[src/rtl/printer_buffer.sv]
// Buffered printer: latches PD/TR handshakes into a small FIFO and drains it at
// PRINT_CYCLES per byte. Optional sticky overrun flag OVR with `PRINTER_OVERRUN_EN.
module printer_buffer #(
  parameter int DEPTH        = 4,
  parameter int PRINT_CYCLES = 13
) (
  input  logic                     CLK,
  input  logic                     RST,
  input  logic                     TR,
  input  logic [7:0]               PD,
  output logic                     RDY,
  output logic [7:0]               data,
  output logic                     data_valid,
  output logic [$clog2(DEPTH):0]   count
`ifdef PRINTER_OVERRUN_EN
  ,
  output logic                     OVR
`endif
);

  localparam int AW = $clog2(DEPTH);
  localparam int CW = AW + 1;
  localparam int PW = $clog2(PRINT_CYCLES + 1);

  typedef enum logic [1:0] {R_IDLE, R_WAIT, R_FULL} rstate_t;
  typedef enum logic {P_IDLE, P_PRINT} pstate_t;

  rstate_t        r_rstate, w_rnext;
  pstate_t        r_pstate, w_pnext;
  logic [7:0]     r_mem [DEPTH];
  logic [AW-1:0]  r_wptr, r_rptr;
  logic [CW-1:0]  r_count, w_count_nxt;
  logic [PW-1:0]  r_pcnt;
  logic [7:0]     r_preg, r_data;
  logic           r_rdy, r_dv;
  logic           w_push, w_pop, w_done;

  // A push is only ever taken on the R_IDLE->R_WAIT edge; R_IDLE implies free space.
  assign w_push      = (r_rstate == R_IDLE) && TR;
  assign w_pop       = (r_pstate == P_IDLE) && (r_count != '0);
  assign w_count_nxt = r_count + CW'(w_push) - CW'(w_pop);

  always_comb begin
    w_rnext = r_rstate;
    case (r_rstate)
      R_IDLE:  if (TR) w_rnext = R_WAIT;
      R_WAIT:  if (!TR) w_rnext = (w_count_nxt < CW'(DEPTH)) ? R_IDLE : R_FULL;
      R_FULL:  if (w_pop) w_rnext = R_IDLE;
      default: w_rnext = R_IDLE;
    endcase
  end

  always_comb begin
    w_pnext = r_pstate;
    w_done  = 1'b0;
    case (r_pstate)
      P_IDLE:  if (w_pop) w_pnext = P_PRINT;
      P_PRINT: begin
        if (r_pcnt == '0) begin
          w_done  = 1'b1;
          w_pnext = P_IDLE;
        end
      end
      default: w_pnext = P_IDLE;
    endcase
  end

  always_ff @(posedge CLK) begin
    if (RST) begin
      r_rstate <= R_IDLE;
      r_pstate <= P_IDLE;
      r_rdy    <= 1'b1;
      r_wptr   <= '0;
      r_rptr   <= '0;
      r_count  <= '0;
      r_pcnt   <= '0;
      r_data   <= 8'h00;
      r_dv     <= 1'b0;
    end else begin
      r_rstate <= w_rnext;
      r_pstate <= w_pnext;
      r_rdy    <= (w_rnext == R_IDLE);
      r_count  <= w_count_nxt;
      r_dv     <= w_done;
      if (w_push) r_wptr <= r_wptr + AW'(1);
      if (w_pop)  r_rptr <= r_rptr + AW'(1);
      if (w_done) r_data <= r_preg;
      if (w_pop)
        r_pcnt <= PW'(PRINT_CYCLES - 1);
      else if (r_pstate == P_PRINT && r_pcnt != '0)
        r_pcnt <= r_pcnt - PW'(1);
    end
  end

  // Storage needs no reset: pointers and count define what is valid.
  always_ff @(posedge CLK) begin
    if (w_push) r_mem[r_wptr] <= PD;
    if (w_pop)  r_preg <= r_mem[r_rptr];
  end

`ifdef PRINTER_OVERRUN_EN
  logic r_tr_d, r_ovr;

  always_ff @(posedge CLK) begin
    if (RST) begin
      r_tr_d <= 1'b0;
      r_ovr  <= 1'b0;
    end else begin
      r_tr_d <= TR;
      if (r_rstate == R_FULL && TR && !r_tr_d) r_ovr <= 1'b1;
    end
  end

  assign OVR = r_ovr;
`endif

  assign RDY        = r_rdy;
  assign data       = r_data;
  assign data_valid = r_dv;
  assign count      = r_count;

endmodule

[config.mk]
export PLATFORM = ihp-sg13g2
export DESIGN_NAME = printer_buffer
export DESIGN_NICKNAME = d
export VERILOG_FILES = /design/src/rtl/printer_buffer.sv
export SDC_FILE = /design/constraint.sdc
export NUM_CORES = 1
export LEC_CHECK = 0
export BUFFER_PORTS_ARGS = -buffer_cell sg13g2_buf_2
export CAP_MARGIN = 10
export CORE_AREA = 35 35 150 153
export DETAILED_ROUTE_END_ITERATION = 6
export DIE_AREA = 0 0 185 188
export GPL_TIMING_DRIVEN = 0
export SYNTH_ARGS = -nofsm -noshare
export SYNTH_HDL_FRONTEND = slang
export SYNTH_SLANG_ARGS = --single-unit
[constraint.sdc]
create_clock -name CLK -period 0.9 [get_ports CLK]
set_input_delay 0.135 -clock CLK [delete_from_list [all_inputs] [get_ports CLK]]
set_output_delay 0.135 -clock CLK [all_outputs]
set_load 0.1 [all_outputs]
== After elaboration in Yosys (flattened, before gate mapping) ==
Memories as Yosys holds them, arrays and structs flattened. A register that Yosys moved wholly into a read port is not among the register bits.
Index checks and enable logic that the tools add are counted.
W data, S select, Z words.

* Register bits: 24
* Latch bits: 0
* Memory bits (writable): 32
* Memory bits (read-only): 0
* Logic and storage cells: 44
* Memories kept: 1

{| class="wikitable"
|+ Memory list
! name !! depth !! bits a word !! read ports !! clocked after memory_dff !! write ports !! RTL line !! text
|-
| r_mem || 4 || 8 || 1 || 1 || 1 || 30 || <nowiki>logic [7:0] r_mem [DEPTH];</nowiki>
|}

* Add/subtract/negate cells: 5
* $mul: 0
* Div/mod/pow operators: 0
* Magnitude comparators: 1
* Equality and inequality tests: 2
* Shift-type cells: 0
* Muxes and demuxes: 14
* Bitwise gates (word level): 1
* Reductions and logical operators: 10

{| class="wikitable"
|+ Operators with widths
! cell !! count
|-
| $mux W2 || 4
|-
| $mux W4 || 2
|-
| $mux W1 || 6
|-
| $pmux W2 S3 || 1
|-
| $add A2 B1 Y2 const B || 2
|-
| $logic_not A2 Y1 || 2
|-
| $logic_not A4 Y1 || 1
|-
| $reduce_bool A4 Y1 || 1
|-
| $sub A4 B1 Y4 const B || 1
|-
| $add A3 B1 Y3 || 1
|-
| $logic_and A1 B1 Y1 || 3
|-
| $lt A3 B3 Y1 const B || 1
|-
| $reduce_bool A3 Y1 || 1
|-
| $sub A3 B1 Y3 || 1
|-
| $eq A2 B1 Y1 const B || 1
|-
| $eq A2 B2 Y1 const B || 1
|-
| $pmux W1 S2 || 1
|-
| $reduce_bool A2 Y1 || 1
|-
| $reduce_or A2 Y1 || 1
|-
| $not A1 Y1 || 1
|}

== Logic depth before layout (Yosys ltp) ==
Gate-level depths: netlist (run 1).

* Depth after elaboration: 9
* Mapped depth: 6
* Mapped depth without buffers: 4

== Least setup slack after synthesis (run 1) ==
No wires, ideal clock.

* Path kind: reg-to-reg
* Start: reg r_count[1], in the netlist count[1]
* End: reg r_preg[0], read port of r_mem
* Library setup time: 0.122 ns
* Data arrival time: 1.120 ns
* Setup slack: -0.342 ns
* Cell stages (with the launch flop): 5
* Buffers on the path: 1
* Cells stage by stage: dfrbpq_1 nor3_1 nor2_1 buf_2 mux2_1

* Longest elaborated chain between the ends: 2

{| class="wikitable"
|+ Ends and longest elaborated chain
! item !! RTL line !! text
|-
| start, declared || 32 || <nowiki>logic [CW-1:0] r_count, w_count_nxt;</nowiki>
|-
| start signal, assigned || 83 || <nowiki>r_count <= w_count_nxt;</nowiki>
|-
| $reduce_bool A3 Y1 || 40 || <nowiki>assign w_pop = (r_pstate == P_IDLE) && (r_count != '0);</nowiki>
|-
| $logic_and A1 B1 Y1 || 40 ||
|-
| end, declared || 34 || <nowiki>logic [7:0] r_preg, r_data;</nowiki>
|}

Every way passes these cells.
A chain may end at the register's enable or synchronous reset.

== Final worst setup path (run 1) ==
* Start: reg r_rstate[1]
* End: mem r_mem[1][3]

* Longest elaborated chain between the ends: 4

{| class="wikitable"
|+ Ends and longest elaborated chain
! item !! RTL line !! text
|-
| start, declared || 28 || <nowiki>rstate_t r_rstate, w_rnext;</nowiki>
|-
| start signal, assigned || 80 || <nowiki>r_rstate <= w_rnext;</nowiki>
|-
| $logic_not A2 Y1 || 39 || <nowiki>assign w_push = (r_rstate == R_IDLE) && TR;</nowiki>
|-
| $logic_and A1 B1 Y1 || 39 ||
|-
| $mux W1 || 97 || <nowiki>if (w_push) r_mem[r_wptr] <= PD;</nowiki>
|-
| $mux W1 (not written as such) || 97 ||
|-
| end, declared || 30 ||
|}

Every way passes these cells.

==> results by group, run 1 <==
Outcome
  • Outcome: complete, but fails checks
  • Failing checks: max-fanout violations, negative setup slack

STA
  • Max-fanout violation count: 1
  • Setup-failing EPs final: 24
  • Setup total negative slack: -975 ps
  • Period Utilization, post-route: 108%
  • Slew Viols, Final: 0
  • Worst Setup Slack, final: -67.8 ps
  • Crit path time final: just under 1000 ps
  • Unrepaired setup endpoints after global routing: yes
  • Final hold violation count: 0
  • Worst-margin pin slew: 215 ps
  • Clock Skew: about 4.1 ps
  • Min Hold Slack: around 22 ps
  • Fmax: ~1000 MHz
  • Slew headroom: between 90% and 100%

Power and ir drop
  • Sw Share: 21.6%
  • NetSw: approximately 2.1 mW
  • Max IR drop VDD: 8420 uV
  • Power share of the clock group: roughly a quarter
  • Pint: around 7.7 mW
  • Gate power share: 22.4%
  • Power after layout: a little under 10 mW
  • Pwr/cell area: 1420 nW/um2
  • Part of the power in registers: 53.9%
  • LEAKAGE: about 430 nW

Clocking
  • Clock sinks: between 60 and 70
  • Num CTS Buffers: 17
  • CTS tree: done
  • Root Buffer: buf_4
  • CTS Buffer Depth: 2
  • Worst-path clk slew: about 30 ps
  • H-tree levels: 4
  • Worst skew pair latency: 330 ps

Floorplan
  • Cell Rows: 30
  • Initial Util: 39.6%
  • Ports: 24
  • DIE HEIGHT: between 150 and 200 um
  • Die footprint: 34800 um2
  • TAP cells: 0
  • CORE AREA: 13000 um2
  • Die Wd: about 190 um

Place
  • Buffers on Ports: 23
  • Inst Count DP: between 300 and 400
  • Pre-CTS WS: -385 ps
  • GP Congestion: 0.477
  • Final HPWL DP: 6110 um

GRT
  • Total GRT Usage: under 10%
  • First-pass GRT wire length: between 10000 and 15000 um
  • GRT Residual Overflow: 0
  • Initial antenna violation count: 0
  • Largest net degree at the start of global routing: 17
  • Vias in the first global route: around 2000

Yosys
  • Cells after synthesis: between 200 and 250
  • Mean Syn Cell Area: between 20 and 25 um2
  • Post-Syn Area: just over 5000 um2
  • Yosys warnings: 1
  • Seq/Total Area, Yosys: between 60% and 70%
  • Netlist cell types: 31
  • Synth Register Bits: 64

Final layout
  • Commonest non-fill, non-tap cells in the layout: tiehi, dfrbpq_1, mux2_1
  • Area of the multi-input gates: 1950 um2
  • Synthesis-to-finish area growth: 34.1%
  • Nets: between 300 and 400
  • Share of layout cells above drive strength 1: 21.1%
  • Layout Cells excl Fill: approximately 370
  • Fill count: 700
  • Number of diodes: 0
  • Seq. cell area: ~3100 um2
  • Commonest non-fill, non-tap cell in the layout: tiehi

Routing
  • DRC violations left: 0
  • Detail Route Antenna Nets: 0
  • Routed WL: just under 9000 um
  • Vias per cell: roughly 5.3
  • Drt pass-1 iters: 4
  • DRT iter0 DRCs: a little under 60
  • DR vias: between 1500 and 2000
  • DR WL/cell: 23.9 um

Setup path
  • Worst-path cell chain: nor2b_2 -> nand3_1 -> nor2_2 -> buf_2 -> mux2_1
  • Buf/Inv on CP: 1
  • Required time worst endpoint: 1110 ps
  • Critical Path End Type: flop
  • Slowest CP cell: dfrbpq_2
  • WS Path Type: flop to flop
  • CP Max Fanout: 4
  • Delay-heaviest family, CP: simple AND/OR/NAND/NOR gates
  • Setup crit start kind: flop
  • Worst EP arrival: 1180 ps
  • Peak per-stage delay on the critical path: about 200 ps

Min path
  • HP Class: input port to flop

Run
  • Max-cap violations: 0
-- flip-flops by register name, summed over array words and instances, names as in the netlist --
signal and cells:
r_pcnt 4, RDY 1, data 8, r_preg 8, r_rptr 2, r_wptr 2, data_valid 1, r_mem 32
r_rstate 2, count 3, r_pstate 1
-- per-stage QoR --
stage          utilization [%]  area [um2]
6_report                  53.0        6900
5_1_grt                   53.0        6900
4_1_cts                   50.9        6620
3_5_place_dp              45.3        5890
3_3_place_gp              44.9        5840
2_1_floorplan                -        5640
-- cells by family after synthesis --
family                    share of synthesized area [%]
buffers and inverters                              1.83
muxes                                              20.4
DFF                                                60.9
and+or+nand+nor                                    11.0
xor gates and xnor gates                           1.41
AOI/OAI and AO/OA                                  4.34
other                                             0.141
-- repair_timing --
item / in CTS / in global routing
setup buffers: 12 / 6
pin swaps: 7 / 8
hold endpoints to repair: 0 / 13
gates resized for setup: 22 / 21
hold buffers: 0 / 7
setup endpoints to repair: 58 / 66
-- path summary, 6_finish.rpt --
check                    from           to  slack [ps]  depth (start not counted)
setup / recovery  r_rstate[1]  r_mem[1][3]         -70                          5
hold / removal          PD[0]  r_mem[2][0]          20                          2
setup reg to reg  r_rstate[1]  r_mem[1][3]         -70                          5
hold reg to reg     r_preg[1]      data[1]         300                          2
-- Yosys cell counts, drive strengths merged --
master | n | area [um2]
nor2b | 3 | 30.8
nor3 | 3 | 27.2
buf | 8 | 72.6
and2 | 3 | 27.2
and4 | 1 | 14.5
dfrbpq | 64 | 3140
a21o | 1 | 12.7
nand2b | 5 | 50.8
xnor2 | 5 | 72.6
or2 | 3 | 27.2
tiehi | 1 | 7.26
and3 | 1 | 12.7
nand2 | 19 | 138
a22oi | 1 | 10.8
mux4 | 8 | 305
nand3 | 4 | 36.3
nand3b | 1 | 12.7
nor4 | 3 | 54.4
nor2 | 14 | 105
or3 | 2 | 27.2
mux2 | 41 | 744
inv | 4 | 21.8
o21ai | 5 | 45.4
a21oi | 17 | 154
-- routing by layer --
| layer | vias up | wire length [um] | global-route usage [%] |
|---|---|---|---|
| Metal5 | - | 0 | 0 |
| Metal4 | 0 | 207 | 0.136 |
| Metal3 | 28 | 3760 | 5.57 |
| Metal2 | 841 | 4760 | 8.45 |
| Metal1 | 1048 | - | - |
-- power by group through the flow --
stage,clock (mW),combinational (mW),sequential (mW)
2_1_floorplan,0,1.25,5.52
3_3_place_gp,0,1.83,5.29
3_5_place_dp,0,1.90,5.31
4_1_cts,2.39,2.07,5.28
5_1_grt,2.52,2.36,5.36
6_report,2.33,2.20,5.29
-- final cells by class --
type,count,area share [%]
Sequential cell,64,45.6
Timing Repair Buffer,55,10.4
Multi-Input combinational cell,140,28.3
Buffer,7,1.47
Clock buffer,31,7.15
Tie cell,64,6.73
Inverter,4,0.368
Power figures use the tool's default switching activity.
==> inputs of run 2 (changes only) <==
SETUP_SLACK_MARGIN = 0.05   (was unset)
==> results by group, run 2 (synthesized netlist as in run 1, its figures left out) <==
STA
  • Period Utilization, post-route: 103%
  • Final hold violation count: 0
  • Unrepaired setup endpoints after global routing: yes
  • Min Hold Slack: around 17 ps
  • Fmax: approximately 1100 MHz
  • Slew Viols, Final: 0
  • Worst Setup Slack, final: -27.6 ps
  • Crit path time final: 928 ps
  • Max-fanout violation count: 1
  • Worst-margin pin slew: between 200 and 250 ps
  • Setup-failing EPs final: 25
  • Clock Skew: roughly 3.2 ps
  • Slew headroom: approximately 91%

Routing
  • Metal3 WL: 3640 um
  • Metal2 Routed Length: between 4000 and 5000 um
  • DRC violations left: 0
  • Routed WL: a little under 9000 um
  • Vias per cell: around 5
  • DRT iter0 DRCs: between 40 and 50
  • DR vias: between 1500 and 2000
  • Drt pass-1 iters: 4
  • Detail Route Antenna Nets: 0
  • DR WL/cell: 23.3 um
  • Metal4 wire len: 197 um

Setup path
  • CP Max Fanout: 8
  • Worst Reg-to-Reg Cells: 5
  • Worst EP arrival: approximately 1100 ps
  • Setup crit start kind: flop
  • WS Path Type: flop to flop
  • Critical Path End Type: flop
  • Required time worst endpoint: 1110 ps

Power and ir drop
  • NetSw: approximately 2.2 mW
  • Sw Share: 21.7%
  • Max IR drop VDD: between 10000 and 15000 uV
  • Power share of the clock group: about 23%
  • Pint: roughly 8.0 mW
  • Pwr/cell area: about 1400 nW/um2
  • LEAKAGE: 415 nW
  • Part of the power in registers: 52.4%
  • Gate power share: between 20% and 30%
  • Power after layout: 10.2 mW

Place
  • Buffers on Ports: 23
  • Placement-stage cell area: about 6000 um2
  • GP Congestion: 0.482
  • Final HPWL DP: 5970 um
  • Pre-CTS WS: -351 ps

Floorplan
  • Ports: 24
  • DIE HEIGHT: about 190 um
  • Die Wd: roughly 190 um
  • Die footprint: between 30000 and 40000 um2
  • CORE AREA: between 10000 and 15000 um2
  • Initial Util: between 30% and 40%
  • Cell Rows: 30
  • TAP cells: 0

GRT
  • First-pass GRT wire length: roughly 13000 um
  • Total GRT Usage: around 3.5%
  • Largest net degree at the start of global routing: 17
  • Initial antenna violation count: 0
  • GRT Residual Overflow: 0
  • Vias in the first global route: 2006

Final layout
  • Nets: approximately 370
  • Share of layout cells above drive strength 1: between 20% and 30%
  • Seq. cell area: about 3200 um2
  • Area of the multi-input gates: 2010 um2
  • Commonest non-fill, non-tap cell in the layout: tiehi
  • Max reg flops: 32
  • Synthesis-to-finish area growth: 40.7%
  • Commonest non-fill, non-tap cells in the layout: tiehi, dfrbpq_1, mux2_1
  • Fill count: approximately 690
  • Number of diodes: 0
  • Cell area after layout: 7240 um2
  • Largest Register: r_mem

Run
  • Max-cap violations: 0

Clocking
  • Clock sinks: between 60 and 70
  • Root Buffer: buf_4
  • CTS tree: done
  • Worst skew pair latency: ~330 ps
  • Worst-path clk slew: around 30 ps
  • Num CTS Buffers: 17
  • H-tree levels: 4
  • CTS Buffer Depth: 2

Outcome
  • Failing checks: max-fanout violations, negative setup slack
  • Outcome: complete, but fails checks

Min path
  • Hold Path Stages: 3
  • HP Class: input port to flop
## run 2: cell types whose count changed in the layout (fill, tap and decap cells not counted), moves of 4 or more
cell     delta
nand2_1     -8
buf_4       -6
a21oi_2     +6
nand2_2     +8
a21oi_1     -6
buf_1       +7
buf_8      +10
buf_2       -4
## run 2: layer usage
layer	vias up	GRT usage (%)	part of all wire, %
Metal2	791	8.60	56
Metal4	0	0.136	2.3
Metal1	1072	-	-
Metal5	-	0	0
Metal3	27	5.59	42
## run 2: path summary, 6_finish.rpt
path          startpoint          end  slack (ps)
max reg2reg  r_rstate[1]  r_mem[3][6]         -30
min reg2reg    r_preg[0]      data[0]         290
min                  RST          RDY          20
max          r_rstate[1]  r_mem[3][6]         -30
## run 2: layout make-up
cell class                 count  area share, %
timing repair buffer          63           13.0
clock buffer                  32           6.92
sequential                    64           43.5
multi-input combinational    140           27.8
inverter                       4          0.401
tie                           64           6.42
buffer                         8           1.93
## run 2: power groups by stage
stage | Sequential [mW] | Combinational [mW] | Clock, mW
detailed placement | 5.31 | 1.92 | 0
global route | 5.39 | 2.66 | 2.52
global placement | 5.30 | 1.86 | 0
CTS | 5.31 | 2.36 | 2.40
finish | 5.33 | 2.49 | 2.34
floorplan | 5.53 | 1.28 | 0
## run 2: critical path, stage by stage, from the launching register on
cell and delay [ps]:
dfrbpq_2 190, nor2b_2 60, nand3_1 160, or2_1 170, buf_8 100, mux2_1 130
## run 2: through the flow
stage / TNS [ps] / instances / utilization, %
5_1_grt: -1450 / 375 / 55.6
3_5_place_dp: -11740 / 310 / 45.5
6_report: -406 / 375 / 55.6
4_1_cts: -583 / 365 / 53.5
2_1_floorplan: -2120 / 280 / -
3_3_place_gp: -9360 / 303 / 45.1
## run 2: repair_timing
action	4_1_cts	5_1_grt
pin swaps	22	13
endpoints found under the hold margin	0	23
setup buffers	23	5
resized for setup	53	19
hold buffers	0	8
setup endpoints to repair	71	71
